<file path="config.mk">
export PLATFORM = asap7
export DESIGN_NAME = commit_trace_buffer
export DESIGN_NICKNAME = d
export VERILOG_FILES = /design/src/rtl/commit_trace_buffer.sv
export SDC_FILE = /design/constraint.sdc
export NUM_CORES = 1
export LEC_CHECK = 0
export CAP_MARGIN = 15
export CORE_AREA = 1 1 37.4 37.6
export CORNER = BC
export CTS_CLUSTER_SIZE = 24
export DETAILED_ROUTE_END_ITERATION = 8
export DIE_AREA = 0 0 38.4 38.6
export DONT_BUFFER_PORTS = 1
export PLACE_DENSITY = 0.65
export SYNTH_ARGS = -nofsm -noshare
export SYNTH_HDL_FRONTEND = slang
export SYNTH_SLANG_ARGS = --single-unit
</file>
<file path="constraint.sdc">
# times in ps, capacitances in fF
create_clock -name clk -period 2830 [get_ports clk]
set_input_delay 0 -clock clk [delete_from_list [all_inputs] [get_ports clk]]
set_output_delay 0 -clock clk [all_outputs]
set_load 3 [all_outputs]
</file>
<file path="src/rtl/commit_trace_buffer.sv">
// Captures retiring-instruction commit records into a FIFO and drains each as a 3-beat 32-bit stream.
// Latency: first beat visible the cycle after push; full FIFO drops new records (counted) unless a pop frees a slot.
module commit_trace_buffer #(
    parameter int DEPTH  = 8,
    parameter int DROP_W = 16
) (
    input  logic                     clk,
    input  logic                     reset,
    input  logic                     i_retire,
    input  logic                     i_capture_en,
    input  logic                     i_wb_only,
    input  logic [31:0]              i_pc,
    input  logic [31:0]              i_inst,
    input  logic [31:0]              i_writeBack,
    input  logic                     i_RegWEn,
    input  logic                     i_memRW,
    input  logic                     i_clear,
    output logic                     o_valid,
    input  logic                     i_ready,
    output logic [31:0]              o_data,
    output logic [1:0]               o_beat,
    output logic                     o_last,
    output logic [1:0]               o_flags,
    output logic [$clog2(DEPTH):0]   o_count,
    output logic                     o_overflow,
    output logic [DROP_W-1:0]        o_drop_count
);
    localparam int PW = $clog2(DEPTH);
    localparam int CW = PW + 1;
    localparam logic [CW-1:0] FULL_CNT = CW'(DEPTH);

    typedef enum logic [1:0] {BEAT0 = 2'd0, BEAT1 = 2'd1, BEAT2 = 2'd2} state_t;

    typedef struct packed {
        logic        mem_rw;
        logic        reg_wen;
        logic [31:0] wb;
        logic [31:0] inst;
        logic [31:0] pc;
    } rec_t;

    rec_t              mem_q [DEPTH];
    rec_t              mem_d [DEPTH];
    logic [PW-1:0]     wr_ptr_q, wr_ptr_d;
    logic [PW-1:0]     rd_ptr_q, rd_ptr_d;
    logic [CW-1:0]     count_q, count_d;
    state_t            state_q, state_d;
    logic              overflow_q, overflow_d;
    logic [DROP_W-1:0] drop_cnt_q, drop_cnt_d;

    logic push_req, pop, push_ok, drop, valid, full;
    rec_t head;

    always_comb begin
        valid    = (count_q != '0);
        full     = (count_q == FULL_CNT);
        push_req = i_retire & i_capture_en & (~i_wb_only | i_RegWEn | i_memRW);
        pop      = valid & i_ready & (state_q == BEAT2);
        // A pop in the same cycle frees the slot the incoming record needs.
        push_ok  = push_req & (~full | pop);
        drop     = push_req & full & ~pop;

        mem_d    = mem_q;
        wr_ptr_d = wr_ptr_q;
        rd_ptr_d = rd_ptr_q;
        if (push_ok) begin
            mem_d[wr_ptr_q] = '{mem_rw: i_memRW, reg_wen: i_RegWEn, wb: i_writeBack,
                                inst: i_inst, pc: i_pc};
            wr_ptr_d = wr_ptr_q + PW'(1);
        end
        if (pop) begin
            rd_ptr_d = rd_ptr_q + PW'(1);
        end
        count_d = count_q + CW'(push_ok) - CW'(pop);

        state_d = state_q;
        if (valid & i_ready) begin
            case (state_q)
                BEAT0:   state_d = BEAT1;
                BEAT1:   state_d = BEAT2;
                default: state_d = BEAT0;
            endcase
        end

        overflow_d = overflow_q;
        drop_cnt_d = drop_cnt_q;
        if (drop) begin
            overflow_d = 1'b1;
            if (i_clear) begin
                drop_cnt_d = DROP_W'(1);
            end else if (drop_cnt_q != '1) begin
                drop_cnt_d = drop_cnt_q + DROP_W'(1);
            end
        end else if (i_clear) begin
            overflow_d = 1'b0;
            drop_cnt_d = '0;
        end
    end

    always_ff @(posedge clk or posedge reset) begin
        if (reset) begin
            for (int i = 0; i < DEPTH; i++) begin
                mem_q[i] <= '0;
            end
            wr_ptr_q   <= '0;
            rd_ptr_q   <= '0;
            count_q    <= '0;
            state_q    <= BEAT0;
            overflow_q <= 1'b0;
            drop_cnt_q <= '0;
        end else begin
            mem_q      <= mem_d;
            wr_ptr_q   <= wr_ptr_d;
            rd_ptr_q   <= rd_ptr_d;
            count_q    <= count_d;
            state_q    <= state_d;
            overflow_q <= overflow_d;
            drop_cnt_q <= drop_cnt_d;
        end
    end

    // Payload is gated so an empty buffer presents zeros rather than stale entries.
    always_comb begin
        head   = mem_q[rd_ptr_q];
        o_data = '0;
        if (valid) begin
            case (state_q)
                BEAT0:   o_data = head.pc;
                BEAT1:   o_data = head.inst;
                default: o_data = head.wb;
            endcase
        end
        o_flags      = valid ? {head.mem_rw, head.reg_wen} : 2'b00;
        o_valid      = valid;
        o_beat       = state_q;
        o_last       = (state_q == BEAT2);
        o_count      = count_q;
        o_overflow   = overflow_q;
        o_drop_count = drop_cnt_q;
    end

endmodule

</file>
==> summary.txt, run 1 <==
Global route
  • Number of global-route vias before repair: roughly 41,000
  • Largest net degree at the start of global routing: 133
  • Grt ovf: 0
  • Gr usage total: about an eighth
  • Global-route wire length before repair: around 23,000 um

Clocking
  • CTS Buf Count: 45
  • H-tree levels: 2
  • CTS Sinks: slightly above 800
  • TritonCTS clock tree: built
  • Root buf cell: BUFx8
  • Max Buffers Root-to-Sink: 3
  • Clock latency at the later pin of the worst-skew pair: about 81 ps
  • Worst-path clk slew: 17 ps

Timing
  • Max Slew Vio Count: between 80 and 90
  • Final setup fails: 0
  • Fmax: about 1700 MHz
  • Clock Skew: around 9.5 ps
  • Setup_tns: 0 ps
  • Relative slew slack: -12.4%
  • Slew @ Worst Pin: ~360 ps
  • Tmin final: about 590 ps
  • Final Hold Vio Count: 0
  • RSZ-0062 raised after global routing: false
  • Fin crit share: roughly a fifth

Synth
  • Yosys synthesis warning count: 1
  • Synth top cells by count: NAND2x1, DFFASRHQNx1, OA21x2
  • Post-synth ARST share: 100%
  • Mapped cell area: around 630 um2
  • Post-synthesis compound-gate area fraction: a little over a fifth
  • Syn Area/Cell: 0.148 um2
  • Area leader, netlist: DFFASRHQNx1
  • Sequential element share of the synthesized area: between 40% and 50%
  • Yosys reg bits: between 800 and 900
  • Synth top area cells: DFFASRHQNx1, NAND2x1, OA21x2, OA211x2, OR3x1
  • Top-area cell type share of the netlist area: 49.0%
  • Cell count after synthesis: roughly 4,300
  • Ys flop type: DFFASRHQNx1
  • Simple-Gate Fraction of Synth Area: a little over a fifth
  • Largest family of logic cells by synthesized area: compound AO/OA/AOI/OAI gates
  • Post-synthesis xor/xnor area fraction: less than 1%
  • Most frequent cell after synthesis: NAND2x1
  • Count of different cell masters after synthesis: 29
  • Adder-Cell Fraction of Synth Area: 0.0324%

Critical path
  • Data required, critical path: between 2000 and 3000 ps
  • CP Capture Type: primary output
  • Crit Path Category: register to primary output
  • Crit Path Max Fanout: between 100 and 150
  • Cells along the critical path: BUFx6f > BUFx6f > BUFx6f > AND2x2 > AO21x1 > AOI22x1 > AND4x1 > OR3x1
  • Startpoint types: register
  • Worst path max stage delay: approximately 66 ps
  • Most frequent CP cell: BUFx6f
  • Worst r2r src: o_count[1]$_DFF_PP0_
  • Delay-heaviest family, CP: buffers and inverters
  • Crit path from: rd_ptr_q[0]$_DFFE_PP0P_
  • WP buf/inv: 3
  • Critical path arrival: 592 ps
  • Crit path max-delay cell type: BUFx6f

Route
  • DRC: 0
  • Final WL: ~15,000 um
  • Post-DRT Antenna Nets: 0
  • Iteration-0 DRC count of the detailed router: 970
  • Via Count: about 46,000
  • Wire per inst: roughly 2.5 um
  • Drt first pass iters: 4
  • DR vias/cell: roughly 7.5

Die
  • Core Rows: 135
  • Starting Density: a little under half
  • Die height: slightly below 40 um
  • # IOs: between 150 and 200
  • Core ar.: roughly 1300 um2
  • Die Area: ~1500 um2
  • Die Span X: approximately 38 um

Run
  • Max cap viols: 0

Place
  • DP HPWL: ~8200 um
  • I/O Buffers: 0
  • Placed cell area: 643 um2
  • GPL Wtd Cong: around 0.55
  • Placed cells: around 5,100

Pwr
  • Leakage: ~0.38 uW
  • Power per Cell Area: between 3000 and 4000 nW/um2
  • VDD IR max: about 1.5 mV
  • Overall Power: roughly 2500 uW

Run status
  • Failing checks: max-slew violations
  • Status: finished, violations left

Layout
  • Ant. Diodes: 0
  • Non-filler cells, final: 6,157
  • Design area: 732 um2
  • Share of cells above drive strength 1: about two fifths
  • Area delta synth->final: 16.4%
  • Filler cells: a little over 7,000
  • Final Net Count: approximately 5,900

Min path
  • Worst Hold Class: primary input to async pin
-- cell usage in the layout (no fill, tap or decap) --
cell type / instances
AND2x2: 137
OAI21x1: 8
OR2x2: 5
AO32x1: 3
INVx4: 2
OR3x1: 173
AND3x2: 1
BUFx6f: 24
BUFx16f: 43
XNOR2x2: 9
BUFx3: 17
BUFx12: 3
INVx8: 2
BUFx2: 977
AND2x4: 1
AND5x1: 1
OR4x1: 5
NAND2x1: 1056
INVx1: 293
AND4x1: 67
OR5x1: 7
AO21x1: 141
AOI22x1: 64
NOR2x1: 10
INVx3: 12
AND3x1: 44
NOR2x2: 1
BUFx8: 12
INVx5: 3
TIEHIx1: 813
OR5x2: 8
OA21x2: 789
AO211x2: 1
AOI21x1: 2
INVx2: 2
DFFASRHQNx1: 813
OA211x2: 269
FAx1: 1
-- final timing paths --
check / to / slack [ps] / cells past startpoint
setup / recovery: o_data[21] / 2238 / 8
min in group clk: mem_q[740]$_DFFE_PP0P_ / 8 / 7
setup reg to reg: mem_q[761]$_DFFE_PP0P_ / 2314 / 8
hold reg to reg: o_drop_count[8]$_DFFE_PP0P_ / 45 / 1
max in group asynchronous: mem_q[401]$_DFFE_PP0P_ / 2614 / 8
hold / removal: mem_q[57]$_DFFE_PP0P_ / 5 / 7
-- flip-flops by register name, indices dropped and copies added, names as in the netlist --
| name | cells |
|---|---|
| o_count | 4 |
| o_drop_count | 16 |
| o_overflow | 1 |
| wr_ptr_q | 3 |
| mem_q | 784 |
| o_beat | 2 |
| rd_ptr_q | 3 |
-- cells by family after synthesis --
logic type | Yosys count
buf+inv | 646
fa+ha+maj | 1
xor+xnor | 9
other cells | 1
flops | 813
compound gates | 1277
simple gates | 1516
-- metrics by stage --
stage,utilization (%),hold WS (ps),worst slack (ps)
global route,55.3,1.49,2292
detailed placement,48.6,-2.40,2362
global placement,48.6,-2.90,2360
CTS,55.2,0.00599,2330
finish,55.3,5.24,2238
floorplan,-,4.88,1258
-- power breakdown --
part	switching (uW)	total [uW]	internal [uW]
Sequential	164	924	760
Clock	158	322	164
Combinational	554	1230	671
Total	876	2470	1600
-- repair_timing --
action | in CTS | in global routing
setup buffers | 0 | 0
resized for setup | 0 | 0
hold buffers | 967 | 0
endpoints found under the setup margin | 0 | 0
hold endpoints to repair | 886 | 0
-- layer usage --
metal	wire length (um)	vias up	track usage (%)
M7	0	-	0
M6	12	0	0
M5	249	2	1.40
M4	1790	213	2.57
M3	7480	3012	24.9
M2	5760	26445	31.1
M1	-	16431	-
-- worst reg2reg max path, stage by stage, from the launching register on --
cell and delay (ps):
DFFASRHQNx1 56, AND3x2 24, OA211x2 44, OR5x2 102, BUFx6f 66, BUFx3 111, NAND2x1 63, OA21x2 19
BUFx2 13
-- cell type report --
| class | instances | area [um2] | area share (%) |
|---|---|---|---|
| Clock inverter | 15 | 1.36 | 0.185 |
| Tie cell | 813 | 35.6 | 4.86 |
| Multi-Input combinational cell | 2803 | 271 | 37.1 |
| Clock buffer | 65 | 16.4 | 2.23 |
| Sequential cell | 813 | 308 | 42.1 |
| Inverter | 299 | 13.2 | 1.81 |
| Tap cell | 338 | 9.86 | 1.35 |
| Timing Repair Buffer | 1011 | 76.4 | 10.4 |
(Power assumes the default switching activity.)
==> run 2: changes to the inputs <==
PLACE_DENSITY = 0.67   (was 0.65)
clock period = 540 ps   (was 2830 ps; I/O delays follow)
==> summary.txt, run 2 (synthesized netlist as in run 1, its figures left out) <==
Place
  • I/O Buffers: 0 (unchanged)
  • Placed cells: 5,152 (was 5,108)
  • GPL Wtd Cong: 0.562 (was 0.551)
  • DP HPWL: 8720 um (was 8210 um)

Global route
  • Largest net degree at the start of global routing: 197 (was 133)
  • Number of global-route vias before repair: 40,996 (was 40,602)
  • Global-route wire length before repair: 23,300 um (was 23,200 um)
  • Grt ovf: 0 (unchanged)
  • Gr usage total: 12.1% (was 12.2%)

Timing
  • Setup_tns: 0 ps (unchanged)
  • Max Slew Vio Count: 88 (was 86)
  • Final Hold Vio Count: 0 (unchanged)
  • Worst hold margin: 3.06 ps (was 5.24 ps)
  • Tmin final: around 520 ps
  • Final setup fails: 0 (unchanged)
  • Slew @ Worst Pin: 371 ps (was 360 ps)
  • Clock Skew: 9.45 ps (was 9.50 ps)
  • Fin crit share: between 90% and 100%
  • Relative slew slack: -16.1% (was -12.4%)
  • RSZ-0062 raised after global routing: false (unchanged)
  • Fmax: around 1900 MHz

Route
  • Iteration-0 DRC count of the detailed router: 1,073 (was 970)
  • DR vias/cell: 7.54 (was 7.49)
  • WL M4: 1810 um (was 1790 um)
  • Post-DRT Antenna Nets: 0 (unchanged)
  • Drt first pass iters: 4 (unchanged)
  • DRC: 0 (unchanged)
  • Wl on M2: 5560 um (was 5760 um)
  • Final WL: 15,200 um (was 15,300 um)
  • Wire per inst: 2.46 um (was 2.48 um)
  • Via Count: 46,693 (was 46,103)
  • Wire length on M3: 7600 um (was 7480 um)

Pwr
  • Power per Cell Area: 17,700 nW/um2 (was 3370 nW/um2)
  • Leakage: 0.394 uW (was 0.384 uW)
  • VDD IR max: 9.78 mV (was 1.50 mV)
  • Overall Power: 13,100 uW (was 2470 uW)

Clocking
  • CTS Buf Count: 44 (was 45)
  • CTS Sinks: 813 (unchanged)
  • Post-CTS Setup Inserts: 0 (unchanged)
  • TritonCTS clock tree: built (unchanged)
  • Hold buffers post-CTS: 957 (was 967)
  • Worst-path clk slew: 15 ps (was 17 ps)
  • H-tree levels: 2 (unchanged)
  • Clock latency at the later pin of the worst-skew pair: 82 ps (was 81 ps)
  • Root buf cell: BUFx8 (unchanged)
  • Max Buffers Root-to-Sink: 3 (unchanged)

Run status
  • Status: finished, violations left (unchanged)
  • Failing checks: max-slew violations (unchanged)

Critical path
  • Startpoint types: register (unchanged)
  • Crit Path Category: register to primary output (unchanged)
  • Worst r2r src: o_count[1]$_DFF_PP0_ (unchanged)
  • Crit Path Max Fanout: 138 (was 132)
  • Critical path arrival: 522 ps (was 592 ps)
  • Crit path from: rd_ptr_q[0]$_DFFE_PP0P_ (unchanged)
  • CP Capture Type: primary output (unchanged)
  • Data required, critical path: 540 ps (was 2830 ps)

Layout
  • Share of cells above drive strength 1: 40.2% (was 39.8%)
  • Most common cell after layout, fill and taps aside: NAND2x1 (unchanged)
  • Max reg flops: 784 (unchanged)
  • Final Net Count: 5,927 (was 5,892)
  • Non-filler cells, final: 6,193 (was 6,157)
  • Ant. Diodes: 0 (unchanged)
  • Most frequent cells in the layout: NAND2x1, BUFx2, DFFASRHQNx1, TIEHIx1, OA21x2 (unchanged)
  • Most flop-heavy register: mem_q (unchanged)
  • Area delta synth->final: 17.4% (was 16.4%)

Run
  • Max cap viols: 0 (unchanged)

Die
  • Die height: 38.6 um (unchanged)
  • Core ar.: 1320 um2 (unchanged)
  • Core Rows: 135 (unchanged)
  • Die Span X: 38.4 um (unchanged)
  • Starting Density: 47.5% (unchanged)
  • # IOs: 164 (unchanged)
  • Die Area: 1480 um2 (unchanged)

Min path
  • Worst Hold Class: primary input to async pin (unchanged)
run 2: changes by cell type in the layout (fill, tap and decap cells not counted), moves of 2 or more:
cell / change
BUFx2: -17
BUFx24: +2
BUFx6f: +6
BUFx12: +10
BUFx3: +36
BUFx16f: +2
run 2: through the flow:
step	worst slack [ps]	util, %	instance area, um2
finish	18.1	55.8	739
CTS	102	55.7	737
global route	26.9	55.8	739
detailed placement	191	48.9	648
global placement	184	48.9	648
floorplan	19.3	-	665
run 2: final timing paths:
| kind | end | slack, ps | cells past startpoint |
|---|---|---|---|
| max | o_data[12] | 18 | 7 |
| min in group clk | mem_q[158]$_DFFE_PP0P_ | 6 | 7 |
| max reg2reg | mem_q[571]$_DFFE_PP0P_ | 165 | 7 |
| min | mem_q[88]$_DFFE_PP0P_ | 3 | 6 |
| min reg2reg | o_drop_count[7]$_DFFE_PP0P_ | 44 | 1 |
| max in group asynchronous | mem_q[151]$_DFFE_PP0P_ | 385 | 8 |
run 2: layout make-up:
cell class / instances / area (um2)
Multi-Input combinational cell: 2803 / 271
Fill cell: 6799 / 586
Clock inverter: 13 / 1.17
Tie cell: 813 / 35.6
Timing Repair Buffer: 1047 / 81.4
Sequential cell: 813 / 308
Tap cell: 338 / 9.86
Clock buffer: 67 / 17.9
Inverter: 299 / 13.3
run 2: where the power goes:
| part | switching [uW] | leakage, uW | internal [uW] | total, uW |
|---|---|---|---|---|
| Clock | 833 | 0.0186 | 950 | 1780 |
| Sequential | 877 | 0.101 | 3980 | 4850 |
| Combinational | 2890 | 0.275 | 3560 | 6450 |
run 2: worst max-delay path: stages, from the launching register on:
cell	delay, ps
DFFASRHQNx1	100
BUFx24	46
BUFx24	44
NAND2x1	42
OA211x2	25
OR3x1	15
AND4x1	25
OR3x1	22
run 2: routing by layer:
layer / share of wire, % / global-route usage [%] / up-vias
M7: 0 / 0 / -
M6: 0.013 / 0 / 0
M5: 1.7 / 1.51 / 2
M4: 12 / 2.28 / 199
M3: 50 / 25.3 / 3332
M2: 36 / 30.4 / 26658
M1: - / - / 16502
==> run 3: changes to the inputs <==
ABC_AREA = 1   (was unset)
CORE_AREA = 1 1 36.8 37   (was 1 1 37.4 37.6)
DIE_AREA = 0 0 37.8 38   (was 0 0 38.4 38.6)
PLACE_DENSITY = 0.68   (was 0.67)
==> summary.txt, run 3 <==
Critical path
  • Startpoint types: register (unchanged)
  • Cells along the critical path: NAND2x2 > OAI21x1 > BUFx2 > BUFx2 > OAI21x1 > AND2x2 > NAND2x2 > BUFx3 > NAND2x1 > OA21x2 (was BUFx24 > BUFx24 > NAND2x1 > OA211x2 > OR3x1 > AND4x1 > OR3x1)
  • Crit path max-delay cell type: AND2x2 (was DFFASRHQNx1)
  • CP Capture Type: register (was primary output)
  • Reg-to-reg slack, setup: 89 ps (was 165 ps)
  • Reg2Reg Capture Point: mem_q[551]$_DFFE_PP0P_ (was mem_q[571]$_DFFE_PP0P_)
  • Data required, critical path: 599 ps (was 540 ps)
  • Delay-heaviest family, CP: simple AND/OR/NAND/NOR gates (unchanged)
  • Critical path arrival: 509 ps (was 522 ps)
  • WP buf/inv: 3 (was 2)
  • Crit Path Category: register to register (was register to primary output)
  • Worst r2r src: o_count[2]$_DFF_PP0_ (was o_count[1]$_DFF_PP0_)
  • Worst path max stage delay: 73 ps (was 100 ps)
  • Crit Path Max Fanout: 35 (was 138)
  • Cell count of the worst reg-to-reg path: 10 (was 7)

Layout
  • Most frequent cells in the layout: BUFx2, NAND2x1, AO21x1 (was NAND2x1, BUFx2, DFFASRHQNx1, TIEHIx1, OA21x2)
  • Max reg flops: 784 (unchanged)
  • Area delta synth->final: 19.6% (was 17.4%)
  • Most flop-heavy register: mem_q (unchanged)
  • Non-filler cells, final: 6,069 (was 6,193)
  • Ant. Diodes: 0 (unchanged)
  • Share of cells above drive strength 1: 34.1% (was 40.2%)
  • Filler cells: 6,661 (was 6,799)
  • Core Util, Final: 57.0% (was 55.8%)
  • Most common cell after layout, fill and taps aside: BUFx2 (was NAND2x1)
  • Final Net Count: 5,814 (was 5,927)

Synth
  • Top-area cell type share of the netlist area: 50.4% (was 49.0%)
  • Post-synth ARST share: 100% (unchanged)
  • Adder-Cell Fraction of Synth Area: 0.0334% (was 0.0324%)
  • Synth top cells by count: NAND2x1, AO21x1, DFFASRHQNx1 (was NAND2x1, DFFASRHQNx1, OA21x2)
  • Mapped cell area: 612 um2 (was 629 um2)
  • Syn Area/Cell: 0.148 um2 (about the same)
  • Most frequent cell after synthesis: NAND2x1 (unchanged)
  • Area leader, netlist: DFFASRHQNx1 (unchanged)
  • Simple-Gate Fraction of Synth Area: 15.3% (was 21.3%)
  • Yosys synthesis warning count: 1 (unchanged)
  • Post-synthesis xor/xnor area fraction: 0.498% (was 0.229%)
  • Yosys reg bits: 813 (unchanged)
  • Count of different cell masters after synthesis: 26 (was 29)
  • Ys flop type: DFFASRHQNx1 (unchanged)
  • Synth top area cells: DFFASRHQNx1, OA21x2, NAND2x1, AO21x1, BUFx2 (was DFFASRHQNx1, NAND2x1, OA21x2, OA211x2, OR3x1)
  • Post-synthesis compound-gate area fraction: 29.0% (was 21.5%)
  • Sequential element share of the synthesized area: 50.4% (was 49.0%)
  • Largest family of logic cells by synthesized area: compound AO/OA/AOI/OAI gates (unchanged)
  • Cell count after synthesis: 4,145 (was 4,263)

Timing
  • RSZ-0062 raised after global routing: false (unchanged)
  • Fin crit share: 83.5% (was 96.7%)
  • Relative slew slack: 11.2% (was -16.1%)
  • Slew @ Worst Pin: 284 ps (was 371 ps)
  • Final setup fails: 0 (unchanged)
  • Max Slew Vio Count: 0 (was 88)
  • Final Hold Vio Count: 0 (unchanged)
  • Fmax: 2220 MHz (was 1920 MHz)
  • Setup_tns: 0 ps (unchanged)
  • Tmin final: 451 ps (was 522 ps)
  • Setup WS post-layout: 89.2 ps (was 18.1 ps)
  • Clock Skew: 10.4 ps (was 9.45 ps)

Route
  • Iteration-0 DRC count of the detailed router: 908 (was 1,073)
  • Post-DRT Antenna Nets: 0 (unchanged)
  • Drt first pass iters: 6 (was 4)
  • Wl on M2: 5530 um (was 5560 um)
  • Via Count: 45,886 (was 46,693)
  • Wire length on M3: 7670 um (was 7600 um)
  • WL M4: 1610 um (was 1810 um)
  • Final WL: 15,100 um (was 15,200 um)
  • DR vias/cell: 7.56 (was 7.54)
  • DRC: 0 (unchanged)
  • Wire per inst: 2.49 um (was 2.46 um)

Clocking
  • Post-CTS Setup Inserts: 0 (unchanged)
  • Root buf cell: BUFx8 (unchanged)
  • Max Buffers Root-to-Sink: 3 (unchanged)
  • CTS Sinks: 813 (unchanged)
  • H-tree levels: 2 (unchanged)
  • Clock latency at the later pin of the worst-skew pair: 81 ps (was 82 ps)
  • CTS Buf Count: 44 (unchanged)
  • Hold buffers post-CTS: 955 (was 957)
  • Worst-path clk slew: 14 ps (was 15 ps)
  • TritonCTS clock tree: built (unchanged)

Place
  • Place WS: 125 ps (was 191 ps)
  • GPL Wtd Cong: 0.563 (was 0.562)
  • DP HPWL: 8530 um (was 8720 um)
  • I/O Buffers: 0 (unchanged)
  • Placed cells: 5,038 (was 5,152)

Run status
  • Status: finished clean (was finished, violations left)

Pwr
  • Gate power share: 50.9% (was 49.3%)
  • VDD IR max: 7.54 mV (was 9.78 mV)
  • Power per Cell Area: 17,900 nW/um2 (was 17,700 nW/um2)
  • Sequential Power Share: 36.0% (was 37.1%)
  • Internal power: 8350 uW (was 8490 uW)
  • NetSw: 4770 uW (was 4600 uW)
  • Clk pwr share: 13.1% (was 13.6%)
  • Switching portion of total power: 36.3% (was 35.1%)
  • Leakage: 0.365 uW (was 0.394 uW)

Die
  • Starting Density: 47.6% (was 47.5%)
  • Die height: 38 um (was 38.6 um)
  • Die Area: 1440 um2 (was 1480 um2)
  • Die Span X: 37.8 um (was 38.4 um)
  • Core ar.: 1280 um2 (was 1320 um2)
  • # IOs: 164 (unchanged)
  • Core Rows: 133 (was 135)

Global route
  • Number of global-route vias before repair: 41,181 (was 40,996)
  • Gr usage total: 12.4% (was 12.1%)
  • Global-route wire length before repair: 23,200 um (was 23,300 um)
  • Largest net degree at the start of global routing: 126 (was 197)
  • Grt ovf: 0 (unchanged)

Min path
  • Worst Hold Class: primary input to async pin (unchanged)

Run
  • Max cap viols: 0 (unchanged)
-- run 3: worst max path at each step --
stage                                   to  depth (start not counted)                  from
floorplan             mem_q[0]$_DFFE_PP0P_                          1                 reset
global placement    mem_q[425]$_DFFE_PP0P_                          8  o_count[2]$_DFF_PP0_
detailed placement  mem_q[579]$_DFFE_PP0P_                          8  o_count[2]$_DFF_PP0_
CTS                 mem_q[394]$_DFFE_PP0P_                         11  o_count[2]$_DFF_PP0_
global route        mem_q[467]$_DFFE_PP0P_                         11  o_count[2]$_DFF_PP0_
finish              mem_q[551]$_DFFE_PP0P_                         10  o_count[2]$_DFF_PP0_
-- run 3: per-layer routing --
layer / GRT usage, % / up-vias / share of wire (%)
M7: 0 / - / 0
M6: 0 / 2 / 0
M5: 1.64 / 4 / 1.9
M4: 1.88 / 227 / 11
M3: 26.3 / 3089 / 51
M2: 31.0 / 26297 / 37
M1: - / 16267 / -
-- run 3: worst min-delay path, stage by stage --
cell    delay [ps]
BUFx2           10
BUFx2           12
BUFx2           12
BUFx2           18
INVx11           7
BUFx6f          40
-- run 3: kinds of logic (layout without fill, tap and decap cells) --
logic type                 count (synthesis)  after routing
and+or+nand+nor                         1062           1062
DFF                                      813            813
adders and majority gates                  1              1
other                                      1            813
xor gates and xnor gates                  19             19
buffers and inverters                    423           1202
AOI/OAI and AO/OA                       1826           1826
-- run 3: power groups by stage --
| stage | combinational (uW) | clock (uW) | sequential (uW) |
|---|---|---|---|
| floorplan | 5540 | 0 | 4750 |
| global placement | 6110 | 0 | 4760 |
| detailed placement | 6150 | 0 | 4760 |
| CTS | 6620 | 1730 | 4720 |
| global route | 6930 | 1790 | 4780 |
| finish | 6670 | 1720 | 4720 |
-- run 3: metrics by stage --
stage                     instance area (um2)  power, uW  hold WS [ps]
final                                     731      13100          4.67
after global routing                      731      13500         0.964
after CTS                                 731      13100       0.00120
after detailed placement                  643      10900         -1.89
after global placement                    643      10900         -2.27
after floorplan                           647      10300          2.36
-- run 3: layout make-up --
cell class	instances	area, um2	area share [%]
Tap cell	333	9.71	1.33
Multi-Input combinational cell	2908	275	37.6
Sequential cell	813	308	42.1
Timing Repair Buffer	1044	80.9	11.1
Tie cell	813	35.6	4.86
Clock buffer	65	17.2	2.35
Inverter	84	3.91	0.534
Clock inverter	9	1.05	0.144
